`src/rtl/dmem_arbiter_pkg.sv`:
```
// Shared types and default geometry for the data-memory arbiter.
// The enum drives the controller FSM. The defaults size the attached DataMemory port.
package dmem_arb_pkg;

  localparam int DATA_W_DEF = 32;
  localparam int ADDR_W_DEF = 14;
  localparam int DEPTH_DEF  = 16;

  typedef enum logic [1:0] {
    IDLE   = 2'd0,
    ACCESS = 2'd1,
    RESP   = 2'd2
  } state_e;

endpackage

```
`src/rtl/dmem_arbiter_rr.sv`:
```
// Round-robin winner selection. The requester after the last granted one has top priority.
// The pointer moves only when the owner accepts the winner (advance_i).
module rr_arbiter #(
  parameter int N_REQ = 2,
  parameter int IDX_W = $clog2(N_REQ)
) (
  input  logic             clk,
  input  logic             rst_n,
  input  logic [N_REQ-1:0] req_i,
  input  logic             advance_i,
  output logic [N_REQ-1:0] win_onehot_o,
  output logic [IDX_W-1:0] win_idx_o,
  output logic             any_req_o
);

  localparam logic [IDX_W:0]   N_L      = (IDX_W+1)'(N_REQ);
  localparam logic [IDX_W-1:0] LAST_RST = IDX_W'(N_REQ - 1);

  logic [IDX_W-1:0] last_q;
  logic [IDX_W-1:0] last_d;
  logic [N_REQ-1:0] rot_req;
  logic [IDX_W-1:0] rot_idx [N_REQ];

  // Slot gi holds the requester that sits gi+1 places after the last winner.
  for (genvar gi = 0; gi < N_REQ; gi++) begin : g_rot
    logic [IDX_W:0] pos_sum;
    assign pos_sum      = {1'b0, last_q} + (IDX_W+1)'(gi + 1);
    assign rot_idx[gi]  = (pos_sum >= N_L) ? IDX_W'(pos_sum - N_L) : pos_sum[IDX_W-1:0];
    assign rot_req[gi]  = req_i[rot_idx[gi]];
  end

  always_comb begin
    win_idx_o = '0;
    any_req_o = 1'b0;
    for (int k = N_REQ - 1; k >= 0; k--) begin
      if (rot_req[k]) begin
        win_idx_o = rot_idx[k];
        any_req_o = 1'b1;
      end
    end
  end

  always_comb begin
    win_onehot_o = '0;
    if (any_req_o) begin
      win_onehot_o[win_idx_o] = 1'b1;
    end
  end

  always_comb begin
    last_d = last_q;
    if (advance_i && any_req_o) begin
      last_d = win_idx_o;
    end
  end

  always_ff @(posedge clk or negedge rst_n) begin
    if (!rst_n) begin
      last_q <= LAST_RST;
    end else begin
      last_q <= last_d;
    end
  end

endmodule

```
`src/rtl/dmem_arbiter.sv`:
```
// Shares one single-port DataMemory between N_REQ requesters.
// The FSM runs ACCESS for every grant and adds RESP only for an in-range read.
module dmem_arbiter
  import dmem_arb_pkg::*;
#(
  parameter int N_REQ  = 2,
  parameter int DEPTH  = DEPTH_DEF,
  parameter int ADDR_W = ADDR_W_DEF,
  parameter int DATA_W = DATA_W_DEF
) (
  input  logic                    clk,
  input  logic                    rst_n,
  input  logic [N_REQ-1:0]        req_i,
  input  logic [N_REQ-1:0]        we_i,
  input  logic [N_REQ*ADDR_W-1:0] addr_i,
  input  logic [N_REQ*DATA_W-1:0] wdata_i,
  output logic [N_REQ-1:0]        gnt_o,
  output logic [N_REQ-1:0]        rvalid_o,
  output logic [DATA_W-1:0]       rdata_o,
  output logic [N_REQ-1:0]        err_o,
  output logic                    busy_o,
  output logic                    mem_enable,
  output logic                    mem_write_enable,
  output logic                    mem_read_enable,
  output logic [ADDR_W-1:0]       mem_address,
  output logic [DATA_W-1:0]       mem_input_data,
  input  logic [DATA_W-1:0]       mem_output_data
);

  localparam int             IDX_W   = $clog2(N_REQ);
  localparam logic [ADDR_W:0] DEPTH_L = (ADDR_W+1)'(DEPTH);

  state_e state_q;
  state_e state_d;

  logic [ADDR_W-1:0] addr_arr  [N_REQ];
  logic [DATA_W-1:0] wdata_arr [N_REQ];

  logic [N_REQ-1:0]  win_onehot;
  logic [IDX_W-1:0]  win_idx;
  logic              any_req;
  logic              load;
  logic [ADDR_W-1:0] win_addr;
  logic              win_oor;

  logic [N_REQ-1:0]  owner_q, owner_d;
  logic              we_q, we_d;
  logic [ADDR_W-1:0] addr_q, addr_d;
  logic [DATA_W-1:0] wdata_q, wdata_d;
  logic              oor_q, oor_d;

  for (genvar gi = 0; gi < N_REQ; gi++) begin : g_split
    assign addr_arr[gi]  = addr_i[gi*ADDR_W +: ADDR_W];
    assign wdata_arr[gi] = wdata_i[gi*DATA_W +: DATA_W];
  end

  rr_arbiter #(
    .N_REQ (N_REQ),
    .IDX_W (IDX_W)
  ) u_rr (
    .clk          (clk),
    .rst_n        (rst_n),
    .req_i        (req_i),
    .advance_i    (load),
    .win_onehot_o (win_onehot),
    .win_idx_o    (win_idx),
    .any_req_o    (any_req)
  );

  // Requester inputs are only looked at on the edge that enters ACCESS.
  assign load     = (state_d == ACCESS);
  assign win_addr = addr_arr[win_idx];
  assign win_oor  = ({1'b0, win_addr} >= DEPTH_L);

  always_ff @(posedge clk or negedge rst_n) begin
    if (!rst_n) begin
      state_q <= IDLE;
    end else begin
      state_q <= state_d;
    end
  end

  always_comb begin
    state_d = state_q;
    case (state_q)
      IDLE:    state_d = any_req ? ACCESS : IDLE;
      ACCESS: begin
        if (!we_q && !oor_q) begin
          state_d = RESP;
        end else begin
          state_d = any_req ? ACCESS : IDLE;
        end
      end
      RESP:    state_d = any_req ? ACCESS : IDLE;
      default: state_d = IDLE;
    endcase
  end

  always_comb begin
    owner_d = owner_q;
    we_d    = we_q;
    addr_d  = addr_q;
    wdata_d = wdata_q;
    oor_d   = oor_q;
    if (load) begin
      owner_d = win_onehot;
      we_d    = we_i[win_idx];
      addr_d  = win_addr;
      wdata_d = wdata_arr[win_idx];
      oor_d   = win_oor;
    end
  end

  always_ff @(posedge clk or negedge rst_n) begin
    if (!rst_n) begin
      owner_q <= '0;
      we_q    <= 1'b0;
      addr_q  <= '0;
      wdata_q <= '0;
      oor_q   <= 1'b0;
    end else begin
      owner_q <= owner_d;
      we_q    <= we_d;
      addr_q  <= addr_d;
      wdata_q <= wdata_d;
      oor_q   <= oor_d;
    end
  end

  // Every pulse is decoded from state_q, so reset clears it immediately.
  always_comb begin
    gnt_o            = '0;
    err_o            = '0;
    rvalid_o         = '0;
    rdata_o          = '0;
    mem_enable       = 1'b0;
    mem_write_enable = 1'b0;
    mem_read_enable  = 1'b0;
    busy_o           = (state_q != IDLE);
    case (state_q)
      ACCESS: begin
        gnt_o = owner_q;
        if (oor_q) begin
          err_o = owner_q;
        end else begin
          mem_enable       = 1'b1;
          mem_write_enable = we_q;
          mem_read_enable  = !we_q;
        end
      end
      RESP: begin
        rvalid_o = owner_q;
        rdata_o  = mem_output_data;
      end
      default: ;
    endcase
  end

  assign mem_address    = addr_q;
  assign mem_input_data = wdata_q;

endmodule
```
`config.mk`:
```
export PLATFORM = ihp-sg13g2
export DESIGN_NAME = dmem_arbiter
export DESIGN_NICKNAME = d
export VERILOG_FILES = /design/src/rtl/dmem_arbiter_pkg.sv /design/src/rtl/dmem_arbiter_rr.sv /design/src/rtl/dmem_arbiter.sv
export SDC_FILE = /design/constraint.sdc
export NUM_CORES = 1
export LEC_CHECK = 0
export ABC_AREA = 0
export BUFFER_PORTS_ARGS = -buffer_cell sg13g2_buf_2
export CAP_MARGIN = 15
export CORE_ASPECT_RATIO = 1.75
export CORE_MARGIN = 24
export CORE_UTILIZATION = 50
export CTS_BUF_LIST = sg13g2_buf_4
export CTS_CLUSTER_DIAMETER = 120
export DETAILED_ROUTE_END_ITERATION = 12
export MAX_ROUTING_LAYER = Metal4
export PLACE_DENSITY = 0.89
export SYNTH_ARGS = -nofsm -noshare
export SYNTH_HDL_FRONTEND = slang
export SYNTH_SLANG_ARGS = --single-unit
```
`constraint.sdc`:
```
create_clock -name clk -period 1.56 [get_ports clk]
set_input_delay 0.156 -clock clk [delete_from_list [all_inputs] [get_ports clk]]
set_output_delay 0.156 -clock clk [all_outputs]
set_load 0.02 [all_outputs]
```
==> results of run 1 <==
-- path summary, 6_finish.rpt --
path / to / slack [ps] / cells after the start
setup reg to reg: mem_input_data[11] / 250 / 7
min in group asynchronous: mem_address[10] / 170 / 1
max in group asynchronous: mem_input_data[6] / 900 / 3
hold / removal: mem_input_data[2] / 100 / 3
hold reg to reg: u_rr.last_q / 300 / 2
setup / recovery: mem_input_data[11] / 250 / 7
-- registers in the layout, summed over array words and instances, names as in the netlist --
name            count
mem_input_data     32
oor_q               1
mem_address        14
u_rr.last_q         1
we_q                1
state_q             2
owner_q             2
-- per-stage QoR --
| step | worst slack (ps) | instances | hold WS [ps] | cell area, um^2 | power, W |
|---|---|---|---|---|---|
| 3_5_place_dp | 279 | 608 | 300 | 7840 | 0.00267 |
| 2_1_floorplan | 594 | 362 | 253 | 5810 | 0.00235 |
| 5_1_grt | 126 | 620 | 69.6 | 7990 | 0.00327 |
| 6_report | 245 | 620 | 104 | 7990 | 0.00314 |
| 4_1_cts | 146 | 620 | 88.5 | 7990 | 0.00316 |
| 3_3_place_gp | 331 | 607 | 283 | 7840 | 0.00265 |
-- final cells by class --
| class | instances | area, um^2 | area share, % |
|---|---|---|---|
| clock buffer | 9 | 131 | 1.63 |
| clock inverter | 3 | 16.3 | 0.204 |
| inverter | 42 | 240 | 3.00 |
| multi-input combinational | 233 | 2550 | 31.9 |
| sequential | 53 | 2600 | 32.5 |
| timing repair buffer | 280 | 2460 | 30.8 |
-- cells in the mapped netlist (all sizes together) --
| master | number |
|---|---|
| nand3 | 74 |
| dfrbpq | 53 |
| inv | 42 |
| or4 | 40 |
| and2 | 37 |
| o21ai | 37 |
| buf | 34 |
| mux2 | 21 |
| nor3 | 5 |
| a21oi | 4 |
| and3 | 3 |
| nor2 | 3 |
| a21o | 2 |
| or2 | 2 |
| a22oi | 1 |
| nand2 | 1 |
| nand2b | 1 |
| nor2b | 1 |
| nor4 | 1 |
-- what timing repair did --
item | in CTS | in global routing
setup buffers | 0 | 0
endpoints found under the setup margin | 0 | 2
gates resized for setup | 0 | 1
-- worst register-to-register path, stage delays in order, from the launching register on --
cell      delay (ps)
dfrbpq_1         210
or2_1            140
a21oi_2          150
buf_1            190
buf_2            150
buf_1            150
or4_1            130
nand3_1           70
-- logic make-up after synthesis --
logic type	Yosys count	synth area share (%)
and+or+nand+nor	168	30.2
AOI/OAI and AO/OA	44	7.12
buffers and inverters	76	11.4
muxes	21	6.56
DFF	53	44.7
-- placed cells by master (no fill, tap or decap) --
cell	netlist	layout
a21o_1	2	2
and3_1	3	3
nand2_1	1	1
a21oi_1	3	3
buf_1	13	53
buf_8	5	1
mux2_1	21	21
a21oi_2	1	1
nand3_1	74	74
and2_1	37	37
nor2b_1	1	1
nor3_1	5	5
inv_1	40	43
inv_4	2	2
nor4_1	1	1
nor2_2	0	1
buf_4	5	9
or2_1	1	1
o21ai_1	37	37
or4_1	40	40
nor2_1	3	2
dfrbpq_1	53	53
buf_2	10	226
a22oi_1	1	1
nand2b_2	1	1
or2_2	1	1
-- power by group through the flow --
stage               combinational (W)  sequential (W)  clock, W
global placement             0.000590         0.00206         0
finish                       0.000605         0.00204  0.000498
CTS                          0.000609         0.00204  0.000513
floorplan                    0.000222         0.00213         0
detailed placement           0.000607         0.00206         0
global route                 0.000653         0.00205  0.000563
-- per-layer routing --
| layer | vias to the layer above | GRT usage [%] | part of all wire [%] |
|---|---|---|---|
| Metal4 | 0 | 0.149 | 3.7 |
| Metal5 | - | - | 0 |
| Metal2 | 1621 | 28.3 | 56 |
| Metal3 | 104 | 13.1 | 41 |
| Metal1 | 1813 | - | - |
==> results.toml, run 1 <==
[status]
status = "finished clean"

[sta]
finalCriticalPeriod_ps = 1310
worst_pin_slew_ps = 243
drv_slew = 0
hold_viol_final = 0
max_slew_margin_pct = 90.3
fin_skew_ps = 4.54
rsz0062_at_grt = "no"
max_freq_mhz = 761
setup_tns_ps = 0
finalSetupViolCount = 0
fanout_violations = 0
timing.final.crit_share_pct = 84.3

[yosys]
syn_nets = 492
synth.area.top_cells = "dfrbpq_1 (45%), nand3_1 (12%), or4_1 (10%), mux2_1 (6.6%), and2_1 (5.8%)"
synth_top_area_share_pct = 44.7
avgSynthCellArea_um2 = 16.0
ys_seq_area_share_pct = 44.7
synthDistinctLibCells = 26
yosysWarnings = 1
mappedNetlistArea_um2 = 5810
yosysTopAreaCell = "dfrbpq_1"
synthCells = 362
ys_ff_latch = 53

[worst_setup_path]
worstSetupPathType = "reg2reg"
cp.arrival_ps = 1420
crit_path_end_kind = "flop"
startpoint_type = "flop"
worstPathCellList = "or2_1 -> a21oi_2 -> buf_1 -> buf_2 -> buf_1 -> or4_1 -> nand3_1"
cp-startpoint = "oor_q"
critPathTopFamily = "buffers and inverters"
critPathMaxStageDelay_ps = 210
path_max_fanout = 8
crit_required_ps = 1670
path_buf_inv = 3
crit_top_cell = "buf_1"
r2r_start = "oor_q"
slowest_stage = "dfrbpq_1"

[floorplanning]
die_area_um2 = 24700
start_util_pct = 51.2
row_count = 37
nWellTaps = 0
die_h_um = 191
io_pins = 218
core_um2 = 11300
die_w_um = 129

[clocking]
cts_tree = "built"
ctsHoldBuffers = 0
ctsHtreeMaxLevel = 3
cts_num_sinks = 53
cts_root_buf = "buf_4"
insertion_delay_ps = 230
cts_buffers = 9
clkTransAtPathRegs_ps = 50
cts_max_path_buffers = 2

[pwr]
p_int_w = 0.00249
clockPowerShare_pct = 15.8
power.switching_w = 0.000651
comb_power_share_pct = 19.2
power_frac_seq_pct = 64.9
ir_drop_v = 0.00492
power_density_nw_per_um2 = 393
p_leak_nw = 266
p_sw_share_pct = 20.7

[cells_and_area]
area_growth_pct = 37.7
num-nets-final = 749
drive_above_1_share_pct = 39.0
antenna_cells = 0
fillerInstances = 553
final_util_pct = 70.5

[global_route]
grt_max_degree = 9
antenna_found_initial = 0
grt_pass1_vias = 3369
grt_usage_pct = 13.8
grt_pass1_wl_mm = 26.2
overflow = 0

[routing]
drc_errors = 0
dr_wl_metal4_um = 690
dr.first_iter.drc_count = 296
metal3_length_mm = 7.55
wl_mm = 18.5
wire_per_inst_um = 29.9
num_vias = 3538
via_per_inst = 5.71
drtAntennaViolNets = 0
route.layer.metal2.wl_mm = 10.3
firstDrtPassIters = 4

[place]
place_congestion = 0.815
io_buffers = 217
dp_hpwl_mm = 16.3

[job]
maxCapViolCount = 0

[worst_hold_path]
hp-start = "wdata_i[34]"
min_path_type = "in2reg"
Note: power is estimated with default switching activity, not from simulation.
==> inputs of run 2 (changes only) <==
--- a/config.mk
+++ b/config.mk
@@ -5,17 +5,17 @@
 export SDC_FILE = /design/constraint.sdc
 export NUM_CORES = 1
 export LEC_CHECK = 0
-export ABC_AREA = 0
+export ABC_AREA = 1
 export BUFFER_PORTS_ARGS = -buffer_cell sg13g2_buf_2
 export CAP_MARGIN = 15
 export CORE_ASPECT_RATIO = 1.75
 export CORE_MARGIN = 24
-export CORE_UTILIZATION = 50
+export CORE_UTILIZATION = 41
 export CTS_BUF_LIST = sg13g2_buf_4
 export CTS_CLUSTER_DIAMETER = 120
 export DETAILED_ROUTE_END_ITERATION = 12
 export MAX_ROUTING_LAYER = Metal4
-export PLACE_DENSITY = 0.89
+export PLACE_DENSITY = 0.8
 export SYNTH_ARGS = -nofsm -noshare
 export SYNTH_HDL_FRONTEND = slang
 export SYNTH_SLANG_ARGS = --single-unit
==> constraint.sdc (replaced) <==
create_clock -name clk -period 1.1 [get_ports clk]
set_input_delay 0.11 -clock clk [delete_from_list [all_inputs] [get_ports clk]]
set_output_delay 0.11 -clock clk [all_outputs]
set_load 0.02 [all_outputs]
==> run 2 against run 1 <==
Net effect: synthesized cell count decreased by 6.4%; routed wire length decreased by 10%; die area increased by 8.3%; first-iteration DRC count decreased by 59%; critical path depth decreased by 1; largest cell class unchanged.
==> results.toml, run 2 <==
[sta]
max_freq_mhz = 941
fin_skew_ps = 3.82
finalSetupViolCount = 0
timing.final.crit_share_pct = 96.6
finalCriticalPeriod_ps = 1060
drv_slew = 0
setup_tns_ps = 0
rsz0062_at_grt = "yes"
hold_viol_final = 0
max_slew_margin_pct = 89.5
fanout_violations = 0
worst_pin_slew_ps = 264

[worst_setup_path]
r2r_start = "oor_q"
startpoint_type = "flop"
cp.arrival_ps = 950
reg2reg_setup_slack_ps = 60
rr_endpoint = "oor_q"
cp-startpoint = "state_q[0]"
worstSetupPathType = "reg2out"
path_max_fanout = 8
crit_path_end_kind = "primary output"
cp-endpoint = "rdata_o[13]"
crit_required_ps = 990
reg2reg_depth = 9

[floorplanning]
row_count = 39
core_um2 = 12700
nWellTaps = 0
io_pins = 218
start_util_pct = 42.2
die_area_um2 = 26700
die_w_um = 134
die_h_um = 199

[clocking]
ctsHtreeMaxLevel = 3
clkTransAtPathRegs_ps = 50
cts_tree = "built"
cts_max_path_buffers = 2
cts_root_buf = "buf_4"
insertion_delay_ps = 240
cts_buffers = 9
cts_num_sinks = 53
ctsHoldBuffers = 0

[yosys]
yosysTopAreaCell = "dfrbpq_1"
synth_common_cells = "nor2b_1 (70), nand2_1 (57), dfrbpq_1 (53)"
yosysMostFrequentCell = "nor2b_1"
avgSynthCellArea_um2 = 15.8
synthFlopType = "dfrbpq_1"
synthDistinctLibCells = 19
mappedNetlistArea_um2 = 5340
synth_top_area_share_pct = 48.6
yosysWarnings = 1
synthCells = 339
synth.area.top_cells = "dfrbpq_1 (49%), nor2b_1 (12%), nand2_1 (7.7%), o21ai_1 (6.8%), a21oi_1 (6.5%)"
ys_seq_area_share_pct = 48.6
syn_nets = 469
ys_ff_latch = 53

[global_route]
grt_max_degree = 9
antenna_found_initial = 0
grt_pass1_vias = 3114
grt_usage_pct = 11.3
overflow = 0
grt_pass1_wl_mm = 23.3

[pwr]
comb_power_share_pct = 20.3
p_sw_share_pct = 20.9
p_leak_nw = 364
power.switching_w = 0.000946
clockPowerShare_pct = 15.6
power_frac_seq_pct = 64.0
ir_drop_v = 0.00454
p_int_w = 0.00359
power_density_nw_per_um2 = 589

[cells_and_area]
num-nets-final = 729
final_util_pct = 60.8
area_growth_pct = 44.1
mostFrequentLayoutCells = "buf_2 (222), nor2b_1 (69), nand2_1 (55)"
layout_commonest_cell = "buf_2"
drive_above_1_share_pct = 45.5
largest_register_ffs = 32
fillerInstances = 709
antenna_cells = 0

[routing]
drtAntennaViolNets = 0
drc_errors = 0
wire_per_inst_um = 27.8
wl_mm = 16.7
via_per_inst = 5.10
num_vias = 3060
firstDrtPassIters = 4
dr.first_iter.drc_count = 122

[place]
dp_hpwl_mm = 14.5
io_buffers = 217
place_congestion = 0.815

[status]
status = "finished clean"

[worst_hold_path]
hold_depth = 3
min_path_type = "in2reg"

[job]
maxCapViolCount = 0
[run 2: cell families (layout without fill, tap and decap cells)]
| group | after synthesis | count (layout) | synth area share, % |
|---|---|---|---|
| compound gates | 80 | 80 | 13.8 |
| mux | 10 | 10 | 3.40 |
| simple gates | 163 | 163 | 25.9 |
| buf+inv | 33 | 294 | 8.29 |
| flops | 53 | 53 | 48.6 |
[run 2: how the worst min path moves through the flow]
stage | endpoint | start
global placement | mem_input_data[10] | mem_input_data[10]
CTS | mem_input_data[6] | wdata_i[6]
global route | mem_input_data[1] | wdata_i[1]
floorplan | mem_address[0] | rst_n
detailed placement | mem_input_data[25] | mem_input_data[25]
finish | mem_input_data[10] | wdata_i[10]
[run 2: power by group through the flow]
stage | Clock (W) | Combinational [W] | Sequential, W
floorplan | 0 | 0.000369 | 0.00303
global placement | 0 | 0.000898 | 0.00293
detailed placement | 0 | 0.000919 | 0.00293
CTS | 0.000729 | 0.000920 | 0.00290
global route | 0.000808 | 0.00100 | 0.00292
finish | 0.000708 | 0.000922 | 0.00290
[run 2: layout make-up]
type	instances	area (um^2)	share of cell area, %
clock buffer	9	131	1.70
clock inverter	3	16.3	0.212
inverter	10	68.9	0.896
multi-input combinational	253	2310	30.1
sequential	53	2600	33.8
timing repair buffer	272	2570	33.3
[run 2: layer usage]
| layer | global-route usage, % | share of wire (%) | wire length, um |
|---|---|---|---|
| Metal2 | 21.1 | 54 | 8940 |
| Metal3 | 12.6 | 45 | 7420 |
| Metal4 | 0 | 1.8 | 304 |
| Metal5 | - | 0 | 0 |
[run 2: repair_timing]
action                                 4_1_cts  5_1_grt
pin swaps                                    0        3
setup endpoints to repair                   16       54
gates resized for setup                      3       19
endpoints found under the hold margin        0        0
setup buffers                                0        2
[run 2: worst max-delay path: stages, from the launching register on]
cell      delay, ps
dfrbpq_1        190
inv_2            50
nand2_2          80
buf_8           100
buf_4            90
nor2b_1          80
buf_2           120
[run 2: per-stage QoR]
step,std cells,worst slack [ps],power (W),area [um^2],hold slack [ps]
final,600,37.4,0.00453,7690,76.5
after global routing,600,-64.7,0.00473,7690,49.5
after CTS,598,0.666,0.00455,7590,64.8
after detailed placement,586,19.5,0.00385,7440,281
after global placement,586,76.9,0.00383,7440,277
after floorplan,339,208,0.00340,5340,207
==> inputs of run 3 (changes only) <==
--- a/config.mk
+++ b/config.mk
@@ -8,12 +8,13 @@
 export ABC_AREA = 1
 export BUFFER_PORTS_ARGS = -buffer_cell sg13g2_buf_2
 export CAP_MARGIN = 15
-export CORE_ASPECT_RATIO = 1.75
+export CORE_ASPECT_RATIO = 0.7
 export CORE_MARGIN = 24
 export CORE_UTILIZATION = 41
 export CTS_BUF_LIST = sg13g2_buf_4
 export CTS_CLUSTER_DIAMETER = 120
 export DETAILED_ROUTE_END_ITERATION = 12
+export GPL_ROUTABILITY_DRIVEN = 0
 export MAX_ROUTING_LAYER = Metal4
 export PLACE_DENSITY = 0.8
 export SYNTH_ARGS = -nofsm -noshare
==> run 3 against run 2 <==
Net effect: clock skew decreased by 0.52 ps; clock power is 0.6% lower; core utilization increased by 2.9 points; total power up 0.60%; combinational power grew 3.7%; highest routed layer unchanged; largest cell class is now non-clock buffers; critical path depth up 1; sequential share of layout area fell by 0.76 points; design area increased by 2.3%; first-iteration DRC count up 60%.
==> results.toml, run 3 (same netlist as run 2, synthesis figures left out) <==
[status]
status = "finished clean"

[global_route]
overflow = 0
grt_pass1_wl_mm = 23.8
antenna_found_initial = 0
grt_max_degree = 9
grt_usage_pct = 11.4
grt_pass1_vias = 3395

[worst_setup_path]
crit_required_ps = 990
path_max_fanout = 4
r2r_start = "we_q"
startpoint_type = "flop"
cp-startpoint = "state_q[0]"
worstSetupPathType = "reg2out"
crit_path_end_kind = "primary output"
cp.arrival_ps = 960

[routing]
via_per_inst = 5.13
drc_errors = 0
firstDrtPassIters = 4
num_vias = 3133
dr.first_iter.drc_count = 195
wl_mm = 17.0
drtAntennaViolNets = 0
wire_per_inst_um = 27.8

[sta]
rsz0062_at_grt = "yes"
worst_pin_slew_ps = 226
drv_slew = 0
finalSetupViolCount = 0
layout_setup_ws_ps = 27.2
fanout_violations = 0
timing.final.crit_share_pct = 97.5
max_slew_margin_pct = 91.0
max_freq_mhz = 932
fin_skew_ps = 3.30
hold_viol_final = 0
finalCriticalPeriod_ps = 1070

[cells_and_area]
drive_above_1_share_pct = 46.6
num-nets-final = 740
mostFrequentLayoutCells = "buf_2 (226), nor2b_1 (68), nand2_1 (54)"
antenna_cells = 0
fillerInstances = 664
layout_commonest_cell = "buf_2"
largest_register_ffs = 32
area_growth_pct = 47.4

[worst_hold_path]
min_path_type = "in2reg"
hp-start = "wdata_i[12]"

[clocking]
cts_root_buf = "buf_4"
cts_num_sinks = 53
cts_buffers = 9
cts_tree = "built"
clkTransAtPathRegs_ps = 50
cts_max_path_buffers = 2
insertion_delay_ps = 230
ctsHtreeMaxLevel = 3

[floorplanning]
die_w_um = 184
core_um2 = 12400
nWellTaps = 0
die_area_um2 = 26500
row_count = 24
start_util_pct = 43.2
die_h_um = 144
io_pins = 218

[place]
dp_slack_ps = -28.7
dp_hpwl_mm = 14.7
io_buffers = 217

[job]
maxCapViolCount = 0

[pwr]
power_density_nw_per_um2 = 579
finalPower_w = 0.00456
ir_drop_v = 0.00428
p_leak_nw = 340
run 3: cell types whose count changed in the layout (fill, tap and decap cells not counted):
| cell | delta |
|---|---|
| buf_1 | +3 |
| nor2b_2 | +1 |
| buf_2 | +4 |
| inv_2 | -1 |
| buf_8 | +4 |
| inv_4 | +1 |
| nor3_1 | -2 |
| nor3_2 | +2 |
| nand2_1 | -1 |
| nand2_2 | +1 |
| nor2b_1 | -1 |
run 3: layout make-up:
class | instances | area, um^2 | share of cell area [%]
Clock buffer | 9 | 131 | 1.66
Clock inverter | 3 | 16.3 | 0.207
Inverter | 10 | 72.6 | 0.922
Multi-Input combinational cell | 253 | 2340 | 29.7
Sequential cell | 53 | 2600 | 33.0
Timing Repair Buffer | 283 | 2720 | 34.5
run 3: worst max-delay path, cell delays in order, from the launching register on:
cell	delay (ps)
dfrbpq_2	200
inv_4	40
nand2_2	80
buf_2	110
buf_1	60
buf_1	70
nor2b_1	60
buf_2	110
run 3: where the power goes:
group	internal, W	switching [W]	total, W
logic	0.000468	0.000488	0.000956
clock network	0.000310	0.000394	0.000704
registers	0.00283	0.0000724	0.00290
run 3: layer usage:
layer	track usage, %	wire [um]	up-vias
Metal1	-	-	1689
Metal2	17.7	7870	1402
Metal3	15.3	8880	42
Metal4	0.105	258	0
Metal5	-	0	-
run 3: metrics by stage:
stage	setup TNS, ps	utilization (%)	area [um^2]	instances	hold WS [ps]
floorplan	0	-	5340	339	207
global placement	0	60.6	7490	588	276
detailed placement	-78.2	60.6	7490	588	283
CTS	-40.6	61.9	7660	602	68.6
global route	-142	63.7	7870	611	62.0
finish	0	63.7	7870	611	85.4
run 3: what timing repair did:
action                                  CTS  global route
endpoints found under the hold margin     0             0
hold buffers                              0             0
gates resized for setup                   1            30
pin swaps                                 0             2
endpoints found under the setup margin   38            69
setup buffers                             2             9
cloned                                    0             0
run 3: path summary, 6_finish.rpt:
kind                                      endpoint  slack, ps  cells after the start
worst min-delay path            mem_input_data[12]         90                      3
worst max register to register   mem_input_data[3]         90                      8
worst min register to register      mem_address[2]        290                      2
max in group asynchronous        mem_input_data[2]        620                      3
min in group asynchronous       mem_input_data[20]        130                      1
worst max-delay path                   rdata_o[17]         30                      7
